$ cat config.mk
export PLATFORM = asap7
export DESIGN_NAME = asng_keystream_ctrl
export DESIGN_NICKNAME = d
export VERILOG_FILES = /design/src/rtl/asng_pkg.sv /design/src/rtl/asng_lfsr_en.sv /design/src/rtl/asng_keystream_ctrl.sv
export SDC_FILE = /design/constraint.sdc
export NUM_CORES = 1
export LEC_CHECK = 0
export BUFFER_PORTS_ARGS = -buffer_cell BUFx4_ASAP7_75t_R
export CAP_MARGIN = 20
export CORE_MARGIN = 1
export CORE_UTILIZATION = 35
export CORNER = TC
export DETAILED_ROUTE_END_ITERATION = 10
export GPL_ROUTABILITY_DRIVEN = 0
export PLACE_DENSITY = 0.56
export SYNTH_ARGS = -nofsm -noshare
export SYNTH_HDL_FRONTEND = slang
export SYNTH_SLANG_ARGS = --single-unit
$ cat constraint.sdc
# times in ps, capacitances in fF
create_clock -name clk -period 322 [get_ports clk]
set_input_delay 16.1 -clock clk [delete_from_list [all_inputs] [get_ports clk]]
set_output_delay 16.1 -clock clk [all_outputs]
set_load 1 [all_outputs]
$ cat src/rtl/asng_pkg.sv
// Shared types, tap masks and the LFSR step function
// for the alternating stop-and-go keystream controller.
package asng_pkg;

  typedef enum logic [1:0] {
    ST_IDLE,
    ST_WARMUP,
    ST_RUN
  } state_e;

  // Tap masks: bit i set means r[i] feeds the XOR.
  // r1: 31,21,1,0  r2: 31,29,25,24  r3: 31,30,29,9
  localparam logic [31:0] TAPS_R1 = 32'h8020_0003;
  localparam logic [31:0] TAPS_R2 = 32'hA300_0000;
  localparam logic [31:0] TAPS_R3 = 32'hE000_0200;

  localparam logic [31:0] ZERO_SUB = 32'h0000_0001;

  function automatic logic [31:0] lfsr_step(
    input logic [31:0] r,
    input logic [31:0] taps
  );
    return {r[30:0], ^(r & taps)};
  endfunction

endpackage

$ cat src/rtl/asng_lfsr_en.sv
// 32-bit Fibonacci LFSR with clear > load > enable priority.
// Ports: clk, rst_n, clr_i, load_i, load_val_i, en_i, msb_o.
module asng_lfsr_en
  import asng_pkg::*;
#(
  parameter logic [31:0] TAPS = TAPS_R1
) (
  input  logic        clk,
  input  logic        rst_n,
  input  logic        clr_i,
  input  logic        load_i,
  input  logic [31:0] load_val_i,
  input  logic        en_i,
  output logic        msb_o
);

  logic [31:0] state_q, state_d;

  always_comb begin
    state_d = state_q;
    if (clr_i)       state_d = '0;
    else if (load_i) state_d = load_val_i;
    else if (en_i)   state_d = lfsr_step(state_q, TAPS);
  end

  always_ff @(posedge clk or negedge rst_n) begin
    if (!rst_n) state_q <= '0;
    else        state_q <= state_d;
  end

  assign msb_o = state_q[31];

endmodule

$ cat src/rtl/asng_keystream_ctrl.sv
// Seeds, warms up and steps a stop-and-go keystream generator,
// packing bits MSB-first into OUT_W-bit words on a valid/ready port.
// Ports: clk, rst (async low), start, stop, seed1..3, ks_data,
// ks_valid, ks_ready, busy, seed_err.
// Option: ASNG_ZERO_GUARD_EN substitutes zero seeds with 1.
module asng_keystream_ctrl
  import asng_pkg::*;
#(
  parameter int WARMUP = 64,
  parameter int OUT_W  = 8
) (
  input  logic             clk,
  input  logic             rst,
  input  logic             start,
  input  logic             stop,
  input  logic [31:0]      seed1,
  input  logic [31:0]      seed2,
  input  logic [31:0]      seed3,
  output logic [OUT_W-1:0] ks_data,
  output logic             ks_valid,
  input  logic             ks_ready,
  output logic             busy,
  output logic             seed_err
);

  localparam int WCW = (WARMUP > 1) ? $clog2(WARMUP) : 1;
  localparam int CW  = $clog2(OUT_W + 1);
  localparam logic [CW-1:0]  FULL  = CW'(OUT_W);
  localparam logic [CW-1:0]  LAST  = CW'(OUT_W - 1);
  localparam logic [WCW-1:0] WINIT = WCW'(WARMUP - 1);

  state_e state_q, state_d;

  logic [WCW-1:0]   wcnt_q, wcnt_d;
  logic [CW-1:0]    cnt_q, cnt_d;
  logic [OUT_W-1:0] pk_q, pk_d;
  logic [OUT_W-1:0] data_q, data_d;
  logic             valid_q, valid_d;
  logic             err_q, err_d;

  logic             load, step, in_run;
  logic             full, out_free, ks_bit;
  logic             r1_msb, r2_msb, r3_msb;
  logic [31:0]      ld1, ld2, ld3;
  logic [OUT_W-1:0] word;

  assign load     = (state_q == ST_IDLE) & start & !stop;
  assign in_run   = (state_q == ST_RUN);
  assign full     = (cnt_q == FULL);
  assign out_free = !valid_q | ks_ready;
  // Freeze only when a finished word waits behind a held output.
  assign step     = !stop & ((state_q == ST_WARMUP) |
                    (in_run & !(full & !out_free)));
  assign ks_bit   = r2_msb ^ r3_msb;
  assign word     = {pk_q[OUT_W-2:0], ks_bit};

`ifdef ASNG_ZERO_GUARD_EN
  assign ld1 = (seed1 == '0) ? ZERO_SUB : seed1;
  assign ld2 = (seed2 == '0) ? ZERO_SUB : seed2;
  assign ld3 = (seed3 == '0) ? ZERO_SUB : seed3;
`else
  assign ld1 = seed1;
  assign ld2 = seed2;
  assign ld3 = seed3;
`endif

  asng_lfsr_en #(.TAPS(TAPS_R1)) u_r1 (
    .clk(clk), .rst_n(rst), .clr_i(stop), .load_i(load),
    .load_val_i(ld1), .en_i(step), .msb_o(r1_msb)
  );

  asng_lfsr_en #(.TAPS(TAPS_R2)) u_r2 (
    .clk(clk), .rst_n(rst), .clr_i(stop), .load_i(load),
    .load_val_i(ld2), .en_i(step & r1_msb), .msb_o(r2_msb)
  );

  asng_lfsr_en #(.TAPS(TAPS_R3)) u_r3 (
    .clk(clk), .rst_n(rst), .clr_i(stop), .load_i(load),
    .load_val_i(ld3), .en_i(step & !r1_msb), .msb_o(r3_msb)
  );

  always_ff @(posedge clk or negedge rst) begin
    if (!rst) state_q <= ST_IDLE;
    else      state_q <= state_d;
  end

  always_comb begin
    state_d = state_q;
    if (stop) begin
      state_d = ST_IDLE;
    end else begin
      unique case (state_q)
        ST_IDLE:   if (start) state_d = ST_WARMUP;
        ST_WARMUP: if (wcnt_q == '0) state_d = ST_RUN;
        ST_RUN:    state_d = ST_RUN;
        default:   state_d = ST_IDLE;
      endcase
    end
  end

  always_comb begin
    busy = (state_q != ST_IDLE);
  end

  always_comb begin
    wcnt_d = wcnt_q;
    err_d  = err_q;
    if (stop) begin
      wcnt_d = '0;
    end else if (load) begin
      wcnt_d = WINIT;
      err_d  = (seed1 == '0) | (seed2 == '0) | (seed3 == '0);
    end else if (state_q == ST_WARMUP && wcnt_q != '0) begin
      wcnt_d = wcnt_q - WCW'(1);
    end
  end

  always_comb begin
    pk_d    = pk_q;
    cnt_d   = cnt_q;
    data_d  = data_q;
    valid_d = valid_q & !ks_ready;
    if (stop) begin
      pk_d    = '0;
      cnt_d   = '0;
      valid_d = 1'b0;
    end else if (in_run) begin
      if (full) begin
        // Parked word leaves; this cycle's bit starts a new word.
        if (out_free) begin
          data_d  = pk_q;
          valid_d = 1'b1;
          pk_d    = {{(OUT_W-1){1'b0}}, ks_bit};
          cnt_d   = CW'(1);
        end
      end else if (cnt_q == LAST) begin
        if (out_free) begin
          data_d  = word;
          valid_d = 1'b1;
          pk_d    = '0;
          cnt_d   = '0;
        end else begin
          pk_d  = word;
          cnt_d = FULL;
        end
      end else begin
        pk_d  = word;
        cnt_d = cnt_q + CW'(1);
      end
    end
  end

  always_ff @(posedge clk or negedge rst) begin
    if (!rst) begin
      wcnt_q  <= '0;
      cnt_q   <= '0;
      pk_q    <= '0;
      data_q  <= '0;
      valid_q <= 1'b0;
      err_q   <= 1'b0;
    end else begin
      wcnt_q  <= wcnt_d;
      cnt_q   <= cnt_d;
      pk_q    <= pk_d;
      data_q  <= data_d;
      valid_q <= valid_d;
      err_q   <= err_d;
    end
  end

  assign ks_data  = data_q;
  assign ks_valid = valid_q;
  assign seed_err = err_q;

endmodule
==> reports/metrics.cfg, run 1 <==
[routing]
ant_nets = 0
first_iter_violations = 159
dr.pass1.iters = 4
vias = 8546
route.detailed.wl_per_inst_um = 1.91
drc = 0
drt-vias-per-instance = 6.61
drt-total-wl_mm = 2.47

[timing]
min_period_over_period = 0.990
drv_slew = 0
fin_crit_ps = 319
tightestPinTransition_ps = 230
finalHoldViolCount = 0
relSlewSlack = 0.280
timing.fmax_mhz = 3140
finClkSkew_ps = 5.19
finalSetupViolCount = 0

[power_and_ir_drop]
powerDensity_mw_per_mm2 = 9550
p_total_w = 0.00144
comb_power_share = 0.308
internal-power_w = 0.000959
seqPwrFrac = 0.347
pwr-share-clk = 0.345
switching_share = 0.333
irDropWorstVdd_uv = 3530
switchingPower_w = 0.000479
p_leak_nw = 105

[clocking]
cts_max_level = 4
path_clk_slew_ps = 15
clockRootBuffer = BUFx4
clockBufferDepth = 2
cts_tree = built
clock-sinks = 126
clock_latency_ps = 84
cts_inserted_buffers = 17

[placement]
io_buffers = 111
dp.final_hpwl_mm = 1.55

[yosys]
ys_seq_elements = 126
yosys.area.top_type = DFFASRHQNx1
netlist_top_cells_area = DFFASRHQNx1 44%, AOI221x1 12%, AOI21x1 7.4%
seq_area_frac_synth = 0.441
synth_area_um2 = 108
yosysMostFrequentCell = DFFASRHQNx1
synth_fa_ha_area_frac = 0
ys_types = 38
synthSimpleGateAreaFrac = 0.123
synthXorXnorAreaFrac = 0.0238
ys.warnings.count = 1
synth_compound_area_frac = 0.311
synthFlopType = DFFASRHQNx1
synth_common_cells = 126 x DFFASRHQNx1, 78 x INVx1, 69 x AOI21x1
synthArstFlopShare = 1.00
syn_avg_cell_area_um2 = 0.164
synth_top_area_frac = 0.441
synth_comb_area_leader = compound AO/OA/AOI/OAI gates
synth_cells = 662

[setup_path]
worst-path-buf-inv = 5
worstSetupPathType = reg2reg
crit_path_start_kind = flop
worstSetupEndpointType = flop
cpPeakStageDelay_ps = 75
critPathTopFamily = buffers and inverters
crit_chain = BUFx6f -> BUFx3 -> OA31x2 -> OA211x2 -> BUFx6f -> BUFx3 -> BUFx4 -> AOI21x1
path_max_fanout = 14
arrival_ps = 380
cp_slowest_cell = DFFASRHQNx1
required_ps = 384

[die]
die_x_um = 19.6
coreArea_um2 = 303
rows = 64
start_util = 0.357
die_area_um2 = 384
io_pins = 112
die_h_um = 19.6

[final_layout]
final_util = 0.496
syn2layout_area_growth_pct = 39.0
drive_above_1_share = 0.466
fill_cells = 1557
diodes = 0
nNetsFinal = 1252

[global_routing]
grt_use_total = 0.0766
grt_remaining_overflow = 0
grt_pass1_wl_mm = 3.86
grt_pass1_vias = 7985
grt_max_degree = 65

[run]
max_cap_violations = 0

[outcome]
outcome = finished clean

[min_path]
hp-class = in2reg

## power by group through the flow
stage	registers (W)	clock network, W	logic, W
3_3_place_gp	0.000508	0	0.000341
6_report	0.000500	0.000496	0.000443
2_1_floorplan	0.000500	0	0.000288
4_1_cts	0.000501	0.000503	0.000413
3_5_place_dp	0.000508	0	0.000343
5_1_grt	0.000504	0.000516	0.000467
## path summary, 6_finish.rpt
check | startpoint | endpoint | slack, ps | depth (start not counted)
min reg2reg | u_r2.state_q[21] | u_r2.state_q[21] | 57 | 1
min | seed2[13] | u_r2.state_q[13] | 2 | 5
max in group asynchronous | rst | u_r3.state_q[30] | 208 | 5
max reg2reg | state_q[0] | u_r2.state_q[27] | 3 | 8
min in group asynchronous | rst | u_r2.state_q[28] | 11 | 5
max | state_q[0] | u_r2.state_q[27] | 3 | 8
## flip-flops by register name (all words and copies together), names as in the netlist
| name | flops |
|---|---|
| ks_data | 8 |
| pk_q | 8 |
| u_r3.state_q | 32 |
| u_r2.state_q | 32 |
| ks_valid | 1 |
| cnt_q | 4 |
| state_q | 2 |
| seed_err | 1 |
| u_r1.state_q | 32 |
| wcnt_q | 6 |
## metrics by stage
step / setup TNS [ps] / area (um^2) / cells / hold slack (ps) / setup WS [ps]
6_report: 0 / 151 / 1292 / 2.08 / 3.36
5_1_grt: -27.3 / 151 / 1292 / -0.175 / -3.28
4_1_cts: 0 / 145 / 1239 / -9.74 / 2.73
3_5_place_dp: 0 / 125 / 1000 / 46.4 / 16.3
3_3_place_gp: 0 / 125 / 1000 / 45.0 / 16.0
2_1_floorplan: 0 / 114 / 787 / -5.06 / 48.8
## routing by layer
layer | global-route usage | wire, um | vias up
M1 | - | - | 3239
M2 | 0.173 | 963 | 4862
M3 | 0.157 | 1260 | 361
M4 | 0.0178 | 139 | 84
M5 | 0.0262 | 100 | 0
M6 | 0 | 0 | 0
M7 | 0 | 0 | -
## layout make-up
type	instances	area [um^2]	share of cell area
timing repair buffer	400	35.2	0.234
tap	128	3.73	0.0248
tie	126	5.51	0.0366
clock inverter	10	0.948	0.00629
clock buffer	22	4.20	0.0279
multi-input combinational	399	49.6	0.330
inverter	81	3.59	0.0238
sequential	126	47.8	0.317
## kinds of logic after synthesis
logic type | Yosys count
other cells | 1
simple gates | 141
compound gates | 242
flops | 126
buf+inv | 136
xor+xnor | 16
## placed cells by master (no fill, tap or decap), drive strengths merged
| cell | count |
|---|---|
| BUF | 422 |
| DFFASRHQN | 126 |
| TIEHI | 126 |
| INV | 91 |
| AOI21 | 69 |
| AOI221 | 62 |
| AO21 | 48 |
| NAND2 | 39 |
| NOR2 | 36 |
| OA211 | 34 |
| OR4 | 17 |
| XNOR2 | 16 |
| AND2 | 13 |
| OR5 | 12 |
| AOI211 | 8 |
| OR3 | 7 |
| OAI22 | 7 |
| AND4 | 5 |
| OA21 | 5 |
| OR2 | 4 |
| AND3 | 4 |
| AND5 | 3 |
| AO32 | 3 |
| OA31 | 2 |
| NAND3 | 1 |
| AO31 | 1 |
| AO221 | 1 |
| AO211 | 1 |
| OAI21 | 1 |
## worst reg2reg max path, stage delays in order (launching register included)
cell and delay [ps]:
DFFASRHQNx1 75, BUFx6f 30, BUFx3 18, OA31x2 22
OA211x2 48, BUFx6f 25, BUFx3 18, BUFx4 41
AOI21x1 19
## timing repair
action                                 4_1_cts  5_1_grt
setup buffers                                0       25
gates resized for setup                      0       12
hold buffers                               207       23
endpoints found under the hold margin      156       24
setup endpoints to repair                    0       37
Note: power is estimated with default switching activity, not from simulation.
==> inputs of run 2 (changes only) <==
--- a/config.mk
+++ b/config.mk
@@ -12,7 +12,7 @@
 export CORNER = TC
 export DETAILED_ROUTE_END_ITERATION = 10
 export GPL_ROUTABILITY_DRIVEN = 0
-export PLACE_DENSITY = 0.56
+export PLACE_DENSITY = 0.66
 export SYNTH_ARGS = -nofsm -noshare
 export SYNTH_HDL_FRONTEND = slang
 export SYNTH_SLANG_ARGS = --single-unit
==> reports/metrics.cfg, run 2 (synthesis gave the netlist of run 1 again) <==
[outcome]
outcome = finished clean

[routing]
first_iter_violations = 205
drc = 0
drt-vias-per-instance = 6.57
wl_m2_um = 924
drt-total-wl_mm = 2.34
m3_length_mm = 1.14
wl_m4_um = 191
ant_nets = 0
vias = 8343
dr.pass1.iters = 5
route.detailed.wl_per_inst_um = 1.85

[global_routing]
m4_usage = 0.0207
grt_max_degree = 65
grt_pass1_wl_mm = 3.80
grt_remaining_overflow = 0
grtUsagem3 = 0.146
grt-busiest-layer = M2
grt_pass1_vias = 7783
grt_use_total = 0.0751
use_m2 = 0.179

[power_and_ir_drop]
irDropWorstVdd_uv = 3290
p_total_w = 0.00141
p_leak_nw = 99.9
powerDensity_mw_per_mm2 = 9530

[die]
die_x_um = 19.6
start_util = 0.357
die_h_um = 19.6
die_area_um2 = 384
io_pins = 112
coreArea_um2 = 303
rows = 64

[timing]
finalSetupViolCount = 0
setup_tns_ps = 0
drv_slew = 0
timing.fmax_mhz = 3240
tightestPinTransition_ps = 256
finalHoldViolCount = 0
rsz0062_at_grt = false
finalWorstSetupSlack_ps = 13.6
finClkSkew_ps = 5.54
relSlewSlack = 0.201
min_period_over_period = 0.958
fin_crit_ps = 308

[run]
max_cap_violations = 0

[setup_path]
worstSetupPathType = reg2reg
required_ps = 387
r2r_start = state_q[0]
crit_chain = BUFx3 -> NAND3x1 -> OA31x2 -> OA211x2 -> BUFx10 -> AOI221x1 -> AOI21x1 -> BUFx2
r2r_slack_ps = 14
crit_path_start_kind = flop
arrival_ps = 374
worst-r2r-cell-count = 8
cpPeakStageDelay_ps = 55
cp_slowest_cell = DFFASRHQNx1
worstSetupEndpointType = flop
timing.rr.end = u_r2.state_q[17]
path_max_fanout = 33

[final_layout]
syn2layout_area_growth_pct = 36.2
nNetsFinal = 1229
layout_common_cells = 233 x BUFx2, 126 x DFFASRHQNx1, 126 x TIEHIx1, 112 x BUFx4, 77 x INVx1
drive_above_1_share = 0.456
layout_commonest_cell = BUFx2
diodes = 0
reg_top3 = u_r1.state_q: 32 flops, u_r2.state_q: 32 flops, u_r3.state_q: 32 flops

[clocking]
clockRootBuffer = BUFx4
clockBufferDepth = 2
cts_inserted_buffers = 17
cts_max_level = 4
path_clk_slew_ps = 16
clock_latency_ps = 84
clock-sinks = 126
cts_tree = built

[placement]
pre_cts_ws_ps = 15.9
io_buffers = 111
dp.final_hpwl_mm = 1.54

[min_path]
hp-class = in2async

## run 2: layout make-up
| class | instances | area, um^2 |
|---|---|---|
| Inverter | 81 | 3.60 |
| Clock buffer | 19 | 3.78 |
| Tie cell | 126 | 5.51 |
| Multi-Input combinational cell | 399 | 49.7 |
| Sequential cell | 126 | 47.8 |
| Fill cell | 1452 | 156 |
| Timing Repair Buffer | 377 | 32.0 |
| Tap cell | 128 | 3.73 |
| Clock inverter | 13 | 1.50 |
## run 2: stage by stage
step                instance area (um^2)  hold slack, ps  std cells   util
global route                         148           0.726       1269  0.487
floorplan                            114           -5.06        787      -
finish                               148            3.57       1269  0.487
CTS                                  145           -11.5       1242  0.479
global placement                     125            41.2       1002  0.411
detailed placement                   125            41.8       1002  0.411
## run 2: layer usage
layer	vias to the layer above	share of wire
M2	4666	0.39
M7	-	0
M5	2	0.039
M1	3193	-
M4	71	0.082
M3	411	0.48
M6	0	0
## run 2: worst max-delay path, delay by kind of cell, from the launching register on
family | cells | cell delay (ps)
DFF | 1 | 55
buffers and inverters | 3 | 90
AOI/OAI and AO/OA | 4 | 108
and+or+nand+nor | 1 | 22
## run 2: power breakdown
part / switching [W] / internal, W
Clock: 0.000221 / 0.000266
Combinational: 0.000201 / 0.000221
Sequential: 0.0000586 / 0.000439
Total: 0.000481 / 0.000926
## run 2: timing repair
action | CTS | global route
hold endpoints to repair | 157 | 25
hold buffers | 208 | 25
setup endpoints to repair | 0 | 70
gates resized for setup | 0 | 7
setup buffers | 0 | 2
## run 2: worst max-delay path by stage
stage          depth (start not counted)               end        from
2_1_floorplan                          8  u_r3.state_q[10]  state_q[0]
3_3_place_gp                           7  u_r1.state_q[22]  state_q[1]
3_5_place_dp                           7   u_r1.state_q[0]  state_q[1]
4_1_cts                                8  u_r2.state_q[14]  state_q[1]
5_1_grt                                8  u_r2.state_q[10]  state_q[0]
6_report                               8  u_r2.state_q[17]  state_q[0]
==> inputs of run 3 (changes only) <==
--- a/config.mk
+++ b/config.mk
@@ -7,12 +7,14 @@
 export LEC_CHECK = 0
 export BUFFER_PORTS_ARGS = -buffer_cell BUFx4_ASAP7_75t_R
 export CAP_MARGIN = 20
+export CELL_PAD_IN_SITES_DETAIL_PLACEMENT = 0
+export CELL_PAD_IN_SITES_GLOBAL_PLACEMENT = 2
 export CORE_MARGIN = 1
 export CORE_UTILIZATION = 35
 export CORNER = TC
 export DETAILED_ROUTE_END_ITERATION = 10
 export GPL_ROUTABILITY_DRIVEN = 0
-export PLACE_DENSITY = 0.66
+export PLACE_DENSITY = 0.83
 export SYNTH_ARGS = -nofsm -noshare
 export SYNTH_HDL_FRONTEND = slang
 export SYNTH_SLANG_ARGS = --single-unit
==> reports/metrics.cfg, run 3 (synthesis gave the netlist of run 1 again) <==
[clocking]
clockBufferDepth = 2
clockRootBuffer = BUFx4
clock-sinks = 126
cts_tree = built
cts_inserted_buffers = 17
cts_max_level = 4
clock_latency_ps = 84
path_clk_slew_ps = 14

[timing]
rsz0062_at_grt = true
finalWorstSetupSlack_ps = -7.66
relSlewSlack = 0.609
timing.fmax_mhz = 3030
drv_slew = 0
finClkSkew_ps = 5.59
finalSetupViolCount = 17
hold_ws_ps = 6.21
finalHoldViolCount = 0
tightestPinTransition_ps = 125
fin_crit_ps = 330
min_period_over_period = 1.02
setup_tns_ps = -77.3

[power_and_ir_drop]
p_leak_nw = 101
irDropWorstVdd_uv = 3870
powerDensity_mw_per_mm2 = 9540

[setup_path]
cpPeakStageDelay_ps = 85
worst-r2r-cell-count = 7
cp.depth = 7
arrival_ps = 393
crit_chain = BUFx6f -> NAND2x2 -> OR3x1 -> BUFx10 -> NAND2x1 -> OA211x2 -> AO21x1
timing.rr.end = u_r1.state_q[0]
required_ps = 385
r2r_slack_ps = -8
crit_start = state_q[0]
r2r_start = state_q[0]
worstSetupEndpointType = flop
worst-path-buf-inv = 2
critPathTopFamily = flip-flops
worstSetupPathType = reg2reg
cp-endpoint = u_r1.state_q[0]
cp_slowest_cell = DFFASRHQNx1
path_max_fanout = 64
crit_path_start_kind = flop

[routing]
first_iter_violations = 153
drt-vias-per-instance = 6.52
vias = 8267
dr.pass1.iters = 3
ant_nets = 0
drt-total-wl_mm = 2.37
drc = 0
route.detailed.wl_per_inst_um = 1.87

[final_layout]
fill_cells = 1572
multi_input_area_um2 = 49.7
nNetsFinal = 1228
diodes = 0
drive_above_1_share = 0.454
reg_top3 = u_r1.state_q: 32 flops, u_r2.state_q: 32 flops, u_r3.state_q: 32 flops
stdcell_count = 1268
syn2layout_area_growth_pct = 36.5
layout_commonest_cell = BUFx2
layout_common_cells = 228 x BUFx2, 126 x DFFASRHQNx1, 126 x TIEHIx1, 112 x BUFx4, 78 x INVx1
regArea_um2 = 47.8

[placement]
dp_cells = 1000
dp.final_hpwl_mm = 1.54
pre_cts_ws_ps = 17.7
io_buffers = 111

[die]
die_area_um2 = 384
die_x_um = 19.6
io_pins = 112
die_h_um = 19.6
coreArea_um2 = 303
rows = 64
start_util = 0.357

[global_routing]
grt_use_total = 0.0760
grt_remaining_overflow = 0
grt_max_degree = 65
grt_pass1_vias = 7928
grt_pass1_wl_mm = 3.81

[min_path]
hp-class = in2reg

[run]
max_cap_violations = 0

[outcome]
outcome = finished, violations left
violations = setup timing

## run 3: tightest hold or removal path, delay by kind of cell
kind,cells,cell delay (ps)
AOI/OAI and AO/OA,1,23
and+or+nand+nor,1,23
buffers and inverters,2,40
## run 3: report_power, final
group	internal (W)	switching, W	leakage (nW)
clock network	0.000288	0.000198	7.18
registers	0.000439	0.0000608	20.4
logic	0.000226	0.000200	73.6
## run 3: per-stage QoR
step / total power, W / util / cell area (um^2)
2_1_floorplan: 0.000788 / - / 114
3_3_place_gp: 0.000848 / 0.412 / 125
3_5_place_dp: 0.000849 / 0.412 / 125
4_1_cts: 0.00141 / 0.479 / 145
5_1_grt: 0.00147 / 0.488 / 148
6_report: 0.00141 / 0.488 / 148
## run 3: cell type report
type                            count  share of cell area
Multi-Input combinational cell    399               0.336
Tap cell                          128              0.0252
Tie cell                          126              0.0373
Clock buffer                       25              0.0301
Sequential cell                   126               0.323
Inverter                           81              0.0242
Timing Repair Buffer              376               0.220
Clock inverter                      7             0.00414
## run 3: metal layers
layer,routed length [um],track usage,part of all wire,up-vias
M2,956,0.173,0.40,4676
M7,0,0,0,-
M1,-,-,-,3191
M6,0,0,0,0
M5,99,0.0250,0.042,0
M4,125,0.0193,0.053,80
M3,1190,0.154,0.50,320
## run 3: worst min-delay path by stage
stage | start | endpoint | cells after the start
final | seed3[0] | u_r3.state_q[0] | 4
after global routing | seed3[0] | u_r3.state_q[0] | 4
after CTS | seed1[13] | u_r1.state_q[13] | 3
after detailed placement | rst | u_r3.state_q[21] | 1
after global placement | stop | pk_q[0] | 2
after floorplan | rst | cnt_q[0] | 0
## run 3: repair_timing
action                     in CTS  in global routing
setup buffers                   0                  4
hold buffers                  207                 25
hold endpoints to repair      162                 25
setup endpoints to repair       0                 31
